--- config.mk ---
export PLATFORM = ihp-sg13g2
export DESIGN_NAME = rr_arb_4
export DESIGN_NICKNAME = d
export VERILOG_FILES = /design/src/rtl/arb_pkg.sv /design/src/rtl/rr_arb_4_dec_2to4.sv /design/src/rtl/rr_arb_4.sv
export SDC_FILE = /design/constraint.sdc
export NUM_CORES = 1
export LEC_CHECK = 0
export BUFFER_PORTS_ARGS = -buffer_cell sg13g2_buf_2
export CAP_MARGIN = 20
export CORE_AREA = 17 17 80 83
export CTS_BUF_LIST = sg13g2_buf_16
export DETAILED_ROUTE_END_ITERATION = 16
export DIE_AREA = 0 0 97 100
export PLACE_DENSITY_LB_ADDON = 0.3
export SLEW_MARGIN = 30
export SYNTH_ARGS = -nofsm -noshare
export SYNTH_HDL_FRONTEND = slang
export SYNTH_SLANG_ARGS = --single-unit
export TNS_END_PERCENT = 5
--- constraint.sdc ---
create_clock -name clk -period 1.1 [get_ports clk]
set_clock_uncertainty 0.1 [all_clocks]
set_input_delay 0.22 -clock clk [delete_from_list [all_inputs] [get_ports clk]]
set_output_delay 0.22 -clock clk [all_outputs]
set_load 0.03 [all_outputs]
--- src/rtl/arb_pkg.sv ---
// Shared types and constants for the 4-way round-robin arbiter.
// Provides the FSM state enum, requester count/index width and the
// round-robin pick helper used by rr_arb_4.
package arb_pkg;

  localparam int NUM_REQ = 4;
  localparam int IDX_W   = 2;

  typedef enum logic {
    IDLE  = 1'b0,
    GRANT = 1'b1
  } arb_state_e;

  // First set bit searching upward from last+1, wrapping.
  // Walk from the farthest candidate toward the nearest so the
  // nearest set bit is the final assignment.
  function automatic logic [IDX_W-1:0] rr_pick(
    input logic [NUM_REQ-1:0] req,
    input logic [IDX_W-1:0]   last
  );
    logic [IDX_W-1:0] c;
    rr_pick = last;
    for (int k = NUM_REQ; k >= 1; k--) begin
      c = last + IDX_W'(k);
      if (req[c]) rr_pick = c;
    end
  endfunction

endpackage

--- src/rtl/rr_arb_4_dec_2to4.sv ---
// 2-to-4 one-hot decoder with enable, module dec_2to4.
// Ports: sel_i (2b select), en_i (enable), y_o (4b one-hot, 0 when disabled).
module dec_2to4
  import arb_pkg::*;
(
  input  logic [IDX_W-1:0]   sel_i,
  input  logic               en_i,
  output logic [NUM_REQ-1:0] y_o
);

  always_comb begin
    y_o = '0;
    if (en_i) begin
      unique case (sel_i)
        2'd0: y_o = 4'b0001;
        2'd1: y_o = 4'b0010;
        2'd2: y_o = 4'b0100;
        2'd3: y_o = 4'b1000;
        default: y_o = '0;
      endcase
    end
  end

endmodule

--- src/rtl/rr_arb_4.sv ---
// 4-way round-robin arbiter with one dead cycle between owners.
// Ports: clk, rst (sync, active high), req[3:0], gnt_idx[1:0],
// gnt_en, gnt[3:0] (one-hot), timeout (tenure-expiry pulse).
// Macro ARB_TIMEOUT_EN enables tenure enforcement via HOLD_MAX.
module rr_arb_4
  import arb_pkg::*;
#(
  parameter int unsigned HOLD_MAX = 16
) (
  input  logic               clk,
  input  logic               rst,
  input  logic [NUM_REQ-1:0] req,
  output logic [IDX_W-1:0]   gnt_idx,
  output logic               gnt_en,
  output logic [NUM_REQ-1:0] gnt,
  output logic               timeout
);

  if (HOLD_MAX < 2 || HOLD_MAX > 255) begin : g_bad_hold
    $error("rr_arb_4: HOLD_MAX out of range 2..255");
  end

  arb_state_e       state_q, state_d;
  logic [IDX_W-1:0] idx_q, idx_d;
  logic [IDX_W-1:0] last_q, last_d;
  logic [IDX_W-1:0] pick;

  assign pick = rr_pick(req, last_q);

`ifdef ARB_TIMEOUT_EN
  localparam logic [7:0] TenLim = 8'(HOLD_MAX - 1);

  logic [7:0] ten_q, ten_d;
  logic       to_q, to_d;
`endif

  always_comb begin
    state_d = state_q;
    idx_d   = idx_q;
    last_d  = last_q;
`ifdef ARB_TIMEOUT_EN
    ten_d   = ten_q;
    to_d    = 1'b0;
`endif
    unique case (state_q)
      IDLE: begin
        if (|req) begin
          state_d = GRANT;
          idx_d   = pick;
          last_d  = pick;
`ifdef ARB_TIMEOUT_EN
          ten_d   = 8'd0;
`endif
        end
      end
      GRANT: begin
        // Release wins over expiry: no pulse.
        if (!req[idx_q]) begin
          state_d = IDLE;
`ifdef ARB_TIMEOUT_EN
        end else if (ten_q == TenLim) begin
          state_d = IDLE;
          to_d    = 1'b1;
        end else if (ten_q != 8'hFF) begin
          ten_d   = ten_q + 8'd1;
`endif
        end
      end
      default: state_d = IDLE;
    endcase
  end

  always_ff @(posedge clk) begin
    if (rst) begin
      state_q <= IDLE;
      idx_q   <= '0;
      last_q  <= IDX_W'(NUM_REQ - 1);
    end else begin
      state_q <= state_d;
      idx_q   <= idx_d;
      last_q  <= last_d;
    end
  end

`ifdef ARB_TIMEOUT_EN
  always_ff @(posedge clk) begin
    if (rst) begin
      ten_q <= 8'd0;
      to_q  <= 1'b0;
    end else begin
      ten_q <= ten_d;
      to_q  <= to_d;
    end
  end

  assign timeout = to_q;
`else
  assign timeout = 1'b0;
`endif

  assign gnt_idx = idx_q;
  assign gnt_en  = (state_q == GRANT);

  dec_2to4 u_dec (
    .sel_i (idx_q),
    .en_i  (gnt_en),
    .y_o   (gnt)
  );

endmodule
# --- Word-level counts from Yosys, hierarchy flattened ---
# Index checks and enable logic that the tools add are counted.
totals:
  register_bits: 5
  input_bits: 6
  output_inout_bits: 8
  elab_cells: 33
op_classes:
  addsub: 3
  order_cmp: 4
  n_eq_ne: 3
  n_mux: 16
  bitwise_logic: 1
  reduce_logical: 3
op_table:
  columns: ["cell", "n"]
  rows:
  - ["$pmux W4 S4", 1]
  - ["$lt A2 B3 Y1 const B", 4]
  - ["$bmux W1 S2", 4]
  - ["$mux W1", 6]
  - ["$mux W2", 3]
  - ["$add A2 B2 Y2 const B", 2]
  - ["$eq A2 B2 Y1 const B", 2]
  - ["$mux W4", 1]
  - ["$reduce_or A4 Y1", 1]
  - ["$add A2 B1 Y2 const B", 1]
  - ["$eq A2 B1 Y1 const B", 1]
  - ["$logic_not A2 Y1", 1]
  - ["$pmux W1 S2", 1]
  - ["$reduce_and A2 Y1", 1]
  - ["$not A1 Y1", 1]

# --- Logic depth before layout (Yosys ltp) ---
# Gate-level depths: netlist (run 1).
depth:
  ltp_word: 6
  ltp_mapped: 4
  mapped_depth_nobuf: 4

# --- Modules after synthesis ---
# A second synthesis (run 1) with hierarchy kept.
unflattened:
  cells_unflattened: 47
  area_unflattened_um2: 660.4
modules_own_cells:
  columns: ["module", "n_inst", "cells_per_inst", "area_per_inst_um2", "seq_area_each_um2"]
  rows:
  - ["rr_arb_4", 1, 41, 598.7, 244.9]
  - ["dec_2to4", 1, 6, 61.7, 0.0]

# --- Least setup slack after synthesis (run 1) ---
# OpenSTA, ideal clock, no wires.
synth_path:
  path_kind: "register -> output"
  from: "register state_q, in the netlist gnt_en"
  to: "output port gnt[0]"
  arrival_ns: 0.709
  required_ns: 0.780
  slack_ns: 0.071
  path_stages_with_launch: 3
  path_buffers: 0
  cell_sequence: "dfrbpq_1 -> nor2b_1 -> nor2b_1"
synth_via:
  elab_chain_cells: 1
synth_rtl:
  columns: ["item", "line_no", "text"]
  rows:
  - ["start, declared", "rr_arb_4.sv:23", "arb_state_e state_q, state_d;"]
  - ["start signal, assigned", "rr_arb_4.sv:79", "state_q <= state_d;"]
  - ["$mux W4", "rr_arb_4_dec_2to4.sv:13", "if (en_i) begin"]
  - ["end, declared", "rr_arb_4.sv:15", "output logic [NUM_REQ-1:0] gnt,"]
# Every way passes these cells.

# --- Final worst setup path (run 1) ---
# Same ends and word-level chain as after synthesis.

==> flow_summary.toml, run 1 <==
[place]
dp_hpwl_um = 1210
globalplace.congestion = 0.439
dp_cells = 67
io_buffers = 12

[synth]
synth-seq-cells = 5
ys.flop_type = "dfrbpq_1"
yosysWarnings = 1
ys_types = 23
synthesis.area_um2 = 713
synth.avg_cell_area_um2 = 14.0
ys_seq_area_frac = 0.344
synthCells = 51

[worst_setup_path]
reg2regPathDepth = 4
end_kind = "output port"
cp_max_fo = 8
critPathSlowestCell = "dfrbpq_2"
max_stage_delay_ps = 220
cp_num_buf_inv = 1
critical_path.cell_chain = "nor2b_1 -> nor2b_1 -> buf_2"
required_ps = 780
cp_common_cell = "nor2b_1"
rr_endpoint = "gnt_idx[1]"
r2r-start = "last_q[1]"
ff2ff_setup_slack_ps = 170
cp_top_family = "simple AND/OR/NAND/NOR gates"
cp_data_arrival_time_ps = 710
worstSetupStartpointType = "flop"
path_class = "flop to output port"

[detailed_routing]
wl_um = 1500
wl_per_cell_um = 21.1
dr.first_iter.drc_count = 13
final_antenna_net_count = 0
vias = 387
drt-metal2-wl_um = 784
wl_metal3_um = 716
route.detailed.drc = 0
via_per_inst = 5.45
wl_metal4_um = 0
drt_pass1_iterations = 4

[min_path]
whs_endpoint = "gnt_idx[1]"
holdCritPathClass = "input port to flop"
min_from = "rst"
holdPathStages = 2

[final_layout]
regArea_um2 = 247
multi_input_area_um2 = 441
fin_nets = 78
final_cells = 71
syn2layout_area_growth_pct = 39.4
num-fill-cells = 272
layout_common_cells = "12 x buf_2, 7 x nand2_1, 6 x nor2_1, 6 x a21oi_1, 5 x tiehi"
drive_gt1_frac = 0.310
antenna-diode-count = 0
final_common_cell = "buf_2"

[global_route]
grt_pass1_wl_um = 2410
grt_pass1_vias = 393
grt_remaining_overflow = 0
grtUsageTotal = 0.0234
grt_max_degree = 9
antenna_found_initial = 0

[pwr]
total_power_mw = 0.918
ir_worst_vdd_uv = 4020
power.leakage_nw = 178
power_density_mw_per_mm2 = 923

[clock_network]
ctsHoldBuffers = 0
numCtsBuffers = 3
cts-htree-levels = 1
clk_pin_slew_ps = 20
cts_root_buf = "buf_16"
cts.path.max_buffers = 2
clkLatencyLatePin_ps = 110
cts.sink_count = 5
postCtsSetupBuffers = 0
cts_tree = "built"
cts.repair.resized = 0

[job]
drv_cap = 0

[floorplan]
die_h_um = 100
pin_count = 14
fp.dieArea_mm2 = 0.00970
rows = 16
start_util = 0.189
coreArea_mm2 = 0.00377
dieWidth_um = 97
taps = 0

[sta]
tns_ps = 0
max_slew_margin = 0.933
drv_fanout = 0
worstMarginPinSlew_ps = 168
drv_slew = 0
min_period_over_period = 0.941
hold_viol_final = 0
finalCriticalPeriod_ps = 1030
setup_viol = 0
fmax_mhz = 967
rsz0062_at_grt = "no"

[run_status]
status = "complete, no violations"
[cell families after synthesis]
| kind of cell | share of synthesized area |
|---|---|
| AO/OA/AOI/OAI | 0.142 |
| buffers and inverters | 0.0178 |
| flip-flops | 0.344 |
| multiplexers | 0.0534 |
| other | 0.0204 |
| AND/OR/NAND/NOR | 0.422 |
[through the flow]
| step | hold slack, ps | instance area, um2 | setup WS (ps) | util |
|---|---|---|---|---|
| floorplan | 170 | 742 | 70.9 | - |
| global placement | 276 | 851 | 109 | 0.225 |
| detailed placement | 281 | 851 | 121 | 0.225 |
| CTS | 168 | 992 | 4.13 | 0.263 |
| global route | 180 | 994 | 0.206 | 0.263 |
| finish | 167 | 994 | 65.4 | 0.263 |
[layer usage]
| layer | part of all wire | global-route usage | up-vias |
|---|---|---|---|
| Metal1 | - | - | 214 |
| Metal2 | 0.52 | 0.0559 | 173 |
| Metal3 | 0.48 | 0.0399 | 0 |
| Metal4 | 0 | 0 | 0 |
| Metal5 | 0 | 0 | - |
[synthesized netlist by cell type (2+ instances only)]
cell      instances  share of area
a21oi_1           6          0.076
and2_1            2          0.025
dfrbpq_1          5           0.34
nand2_1           7          0.071
nand2b_1          3          0.038
nand3_1           2          0.025
nor2_1            6          0.061
nor2b_1           3          0.038
nor4_2            2          0.061
or2_2             2          0.031
[sequential cells by signal, indices dropped and copies added (netlist names)]
signal,cells
gnt_idx,2
last_q,2
gnt_en,1
[how the worst max path moves through the flow]
| stage | startpoint | end | slack, ps | cells past startpoint |
|---|---|---|---|---|
| final | gnt_en | gnt[0] | 70 | 3 |
| after global routing | gnt_en | gnt[0] | 0.2 | 3 |
| after CTS | gnt_en | gnt[0] | 4 | 3 |
| after detailed placement | req[1] | gnt_idx[1] | 120 | 5 |
| after global placement | req[1] | last_q[0] | 110 | 5 |
| after floorplan | gnt_en | gnt[0] | 70 | 2 |
[layout make-up]
| class | count | area share |
|---|---|---|
| tie | 6 | 0.0438 |
| sequential | 5 | 0.248 |
| clock buffer | 3 | 0.137 |
| multi-input combinational | 42 | 0.443 |
| clock inverter | 1 | 0.00547 |
| timing repair buffer | 13 | 0.117 |
| inverter | 1 | 0.00547 |
[power breakdown]
part           switching [mW]  internal [mW]
registers              0.0292          0.274
clock network          0.0799          0.398
logic                  0.0753         0.0617
[worst register-to-register path, delay by kind of cell (launching register included)]
family          cells  stage delay, ps
simple gates        2             280
flops               1             260
compound gates      2             180
(Power assumes the default switching activity.)
==> inputs of run 2 (changes only) <==
--- a/config.mk
+++ b/config.mk
@@ -15,5 +15,6 @@
 export SLEW_MARGIN = 30
 export SYNTH_ARGS = -nofsm -noshare
 export SYNTH_HDL_FRONTEND = slang
+export SYNTH_HIERARCHICAL = 1
 export SYNTH_SLANG_ARGS = --single-unit
 export TNS_END_PERCENT = 5
==> run 2 against run 1 <==
Effect of this change: setup slack better by 36 ps; clock-buffer cell count stayed put; sequential share of layout area is 1.4 points higher; final cell count is 5.6% lower; synthesized area is 7.4% lower; sequential power is 3% lower; non-clock buffer count stayed put; final area is 5.3% lower; largest cell class unchanged; largest power group unchanged; highest routed layer is now Metal4.
==> flow_summary.toml, run 2 <==
[synth]
yosysWarnings = 4
synth_compound_area_frac = 0.162
synth-seq-cells = 5
synthCells = 47
ys_seq_area_frac = 0.371
synth_mux_area_frac = 0.0577
synth_comb_area_leader = "simple AND/OR/NAND/NOR gates"
synthesis.area_um2 = 660
ys_types = 22
synth-simple-area-share = 0.352
synthTopCellsByCount = "6 x a21oi_1, 6 x nand2_1, 5 x dfrbpq_1, 4 x nor2_1"
yosysTopAreaCell = "dfrbpq_1"
synth-xor-area-share = 0
synth.avg_cell_area_um2 = 14.1
yosys-top-cells-area = "dfrbpq_1 37%, a21oi_1 8.2%, nand2_1 6.6%"
ys.flop_type = "dfrbpq_1"
yosysTopAreaCellShare = 0.371

[worst_setup_path]
path_class = "flop to output port"
ff2ff_setup_slack_ps = 190
end_kind = "output port"
r2r-start = "last_q[1]"
worstSetupStartpointType = "flop"
reg2regPathDepth = 4
cp-startpoint = "gnt_en"
required_ps = 780
cp_max_fo = 7
rr_endpoint = "last_q[0]"
cp_data_arrival_time_ps = 680
cp-endpoint = "gnt[0]"

[floorplan]
coreArea_mm2 = 0.00377
rows = 16
die_h_um = 100
dieWidth_um = 97
pin_count = 14
start_util = 0.175
taps = 0
fp.dieArea_mm2 = 0.00970

[sta]
hold_viol_final = 0
tns_ps = 0
finalCriticalPeriod_ps = 999
hold_slack_ps = 143
max_slew_margin = 0.938
drv_fanout = 0
worstMarginPinSlew_ps = 156
rsz0062_at_grt = "no"
fmax_mhz = 1000
setup_ws_ps = 101
setup_viol = 0
min_period_over_period = 0.908
drv_slew = 0

[pwr]
power.share.switching = 0.194
ir_worst_vdd_uv = 3200
p_int_mw = 0.725
power_density_mw_per_mm2 = 955
clock_power_share = 0.536
pwr-share-seq = 0.328
power.leakage_nw = 183
pwr-share-comb = 0.135
power.net_switching_mw = 0.174

[final_layout]
drive_gt1_frac = 0.328
syn2layout_area_growth_pct = 42.6
fin_nets = 74
antenna-diode-count = 0
layout_common_cells = "12 x buf_2, 6 x a21oi_1, 6 x nand2_1"
num-fill-cells = 262
final_util = 0.250
regArea_um2 = 247
final_common_cell = "buf_2"
multi_input_area_um2 = 377

[global_route]
grtUsageTotal = 0.0238
grt_remaining_overflow = 0
antenna_found_initial = 0
grt_max_degree = 9
grt_pass1_wl_um = 2300
grt_pass1_vias = 369

[clock_network]
cts_tree = "built"
cts.path.max_buffers = 2
cts.sink_count = 5
cts_root_buf = "buf_16"
clk_pin_slew_ps = 20
cts-htree-levels = 1
clkLatencyLatePin_ps = 120
postCtsSetupBuffers = 0
numCtsBuffers = 3

[detailed_routing]
final_antenna_net_count = 0
wl_um = 1350
route.detailed.drc = 0
dr.first_iter.drc_count = 15
drt_pass1_iterations = 3
vias = 344
via_per_inst = 5.13
wl_per_cell_um = 20.2

[min_path]
holdCritPathClass = "input port to flop"
holdPathStages = 2

[run_status]
status = "complete, no violations"

[place]
globalplace.congestion = 0.455
pre_cts_slack_ps = 105
io_buffers = 12

[job]
drv_cap = 0
[run 2: changes by cell type after synthesis, sizes merged, moves of 2 or more]
cell and delta:
or2 -2, inv +2, nand3 -2, nor4 -2, o21ai +2
[run 2: per-layer routing]
metal | track usage | wire [um] | share of wire | up-vias
Metal4 | 0 | 22 | 0.016 | 0
Metal2 | 0.0517 | 674 | 0.50 | 146
Metal3 | 0.0444 | 656 | 0.49 | 2
Metal1 | - | - | - | 196
Metal5 | 0 | 0 | 0 | -
[run 2: cells by family after synthesis]
group           count (synthesis)
mux                             1
other cells                     2
simple gates                   24
compound gates                 11
buf+inv                         4
flops                           5
[run 2: worst min-delay path by stage]
stage,to,slack [ps],from
floorplan,gnt_en,170,rst
global placement,gnt_idx[1],270,rst
detailed placement,gnt_idx[1],270,rst
CTS,gnt_idx[1],140,rst
global route,gnt_idx[1],160,rst
finish,gnt_idx[1],140,rst
[run 2: area by class of cell]
| cell class | count | share of cell area |
|---|---|---|
| Clock buffer | 3 | 0.145 |
| Multi-Input combinational cell | 36 | 0.401 |
| Sequential cell | 5 | 0.262 |
| Clock inverter | 1 | 0.00578 |
| Timing Repair Buffer | 13 | 0.123 |
| Inverter | 3 | 0.0173 |
| Tie cell | 6 | 0.0462 |
[run 2: timing repair]
action,in CTS,in global routing
endpoints found under the setup margin,0,1
hold buffers,0,0
hold endpoints to repair,0,0
resized for setup,0,1
[run 2: metrics by stage]
stage	cells	power (mW)	area [um2]
2_1_floorplan	51	0.374	689
3_3_place_gp	63	0.419	798
3_5_place_dp	63	0.418	798
4_1_cts	67	0.906	940
5_1_grt	67	0.934	942
6_report	67	0.899	942
[run 2: power by group through the flow]
stage | Combinational [mW] | Clock, mW | Sequential (mW)
3_5_place_dp | 0.122 | 0 | 0.296
2_1_floorplan | 0.0738 | 0 | 0.300
3_3_place_gp | 0.123 | 0 | 0.296
5_1_grt | 0.135 | 0.499 | 0.300
6_report | 0.122 | 0.482 | 0.295
4_1_cts | 0.122 | 0.489 | 0.295
[run 2: critical path, cell delays in order (launching register included)]
cell and delay, ps:
dfrbpq_2 210, nor2b_2 120, nor2b_2 110, buf_2 120
==> inputs of run 3 (changes only) <==
==> constraint.sdc (replaced) <==
create_clock -name clk -period 1.1 [get_ports clk]
set_clock_uncertainty 0.1 [all_clocks]
set_input_delay 0.22 -clock clk [delete_from_list [all_inputs] [get_ports clk]]
set_output_delay 0.22 -clock clk [all_outputs]
set_load 0.02 [all_outputs]
==> run 3 against run 2 <==
Effect of this change: global-route usage unchanged; worst hold slack barely moved; fmax is 3.0% lower; flip-flop and latch count unchanged; clock power hardly changed; setup slack worse by 31 ps; first-iteration DRC count up 13%; clock-buffer cell count unchanged; non-clock buffer count unchanged; final area fell by 0.19%; largest cell class unchanged; largest power group unchanged; highest routed layer unchanged.
==> flow_summary.toml, run 3 (synthesis gave the netlist of run 2 again) <==
[run_status]
status = "complete, no violations"

[clock_network]
cts-htree-levels = 1
clk_pin_slew_ps = 20
postCtsSetupBuffers = 0
cts.sink_count = 5
numCtsBuffers = 3
cts_tree = "built"
ctsHoldBuffers = 0
cts_root_buf = "buf_16"
cts.repair.resized = 0
cts.path.max_buffers = 2
clkLatencyLatePin_ps = 120

[pwr]
pwr-share-comb = 0.127
ir_worst_vdd_uv = 3200
power.leakage_nw = 183
clock_power_share = 0.542
pwr-share-seq = 0.330
p_int_mw = 0.723
power.net_switching_mw = 0.165
power.share.switching = 0.186
power_density_mw_per_mm2 = 946

[worst_setup_path]
cp_data_arrival_time_ps = 710
required_ps = 780
cp_max_fo = 7
path_class = "flop to output port"
reg2regPathDepth = 4
ff2ff_setup_slack_ps = 190
worstSetupStartpointType = "flop"
end_kind = "output port"

[global_route]
grt_max_degree = 9
grt_remaining_overflow = 0
grtUsageTotal = 0.0238
grt_pass1_wl_um = 2300
antenna_found_initial = 0
grt_pass1_vias = 369

[floorplan]
coreArea_mm2 = 0.00377
rows = 16
dieWidth_um = 97
fp.dieArea_mm2 = 0.00970
taps = 0
die_h_um = 100
pin_count = 14
start_util = 0.175

[sta]
worstMarginPinSlew_ps = 157
setup_viol = 0
finalCriticalPeriod_ps = 1030
min_period_over_period = 0.936
fmax_mhz = 971
tns_ps = 0
max_slew_margin = 0.937
rsz0062_at_grt = "no"
setup_ws_ps = 70.1
drv_fanout = 0
drv_slew = 0
hold_viol_final = 0

[detailed_routing]
wl_um = 1340
dr.first_iter.drc_count = 17
route.detailed.drc = 0
final_antenna_net_count = 0
via_per_inst = 5.19
wl_per_cell_um = 20.0
drt_pass1_iterations = 3
vias = 348

[place]
pre_cts_slack_ps = 105
io_buffers = 12
globalplace.congestion = 0.455

[final_layout]
syn2layout_area_growth_pct = 42.3
antenna-diode-count = 0
drive_gt1_frac = 0.313
layout_common_cells = "12 x buf_2, 6 x a21oi_1, 6 x nand2_1"
final_common_cell = "buf_2"
fin_nets = 74

[min_path]
holdCritPathClass = "input port to flop"
holdPathStages = 2

[job]
drv_cap = 0
run 3: power by group through the flow:
stage | logic [mW] | clock network, mW | registers, mW
2_1_floorplan | 0.0695 | 0 | 0.296
5_1_grt | 0.126 | 0.499 | 0.299
6_report | 0.113 | 0.482 | 0.294
3_3_place_gp | 0.114 | 0 | 0.296
4_1_cts | 0.114 | 0.489 | 0.295
3_5_place_dp | 0.113 | 0 | 0.296
run 3: worst max-delay path, stage by stage, from the launching register on:
cell      delay (ps)
dfrbpq_1         240
nor2b_2          140
nor2b_2          100
buf_2            110
run 3: path summary, 6_finish.rpt:
kind | to | from
worst max-delay path | gnt[0] | gnt_en
worst max register to register | last_q[0] | last_q[1]
worst min-delay path | gnt_idx[1] | rst
worst min register to register | gnt_en | gnt_en
run 3: final cells by class:
type | instances | area, um2
clock buffer | 3 | 136
clock inverter | 1 | 5.44
fill | 263 | 2830
inverter | 3 | 16.3
multi-input combinational | 36 | 377
sequential | 5 | 245
tie | 6 | 43.5
timing repair buffer | 13 | 116
run 3: routing by layer:
metal	GRT usage	wire length, um
Metal5	0	0
Metal4	0	22
Metal3	0.0444	660
Metal2	0.0517	658
run 3: stage by stage:
stage | area [um2] | hold slack (ps) | cells | total power, mW | util
2_1_floorplan | 689 | 173 | 51 | 0.365 | -
3_3_place_gp | 798 | 267 | 63 | 0.410 | 0.212
3_5_place_dp | 798 | 269 | 63 | 0.409 | 0.212
4_1_cts | 940 | 144 | 67 | 0.898 | 0.249
5_1_grt | 940 | 158 | 67 | 0.924 | 0.249
6_report | 940 | 143 | 67 | 0.889 | 0.249
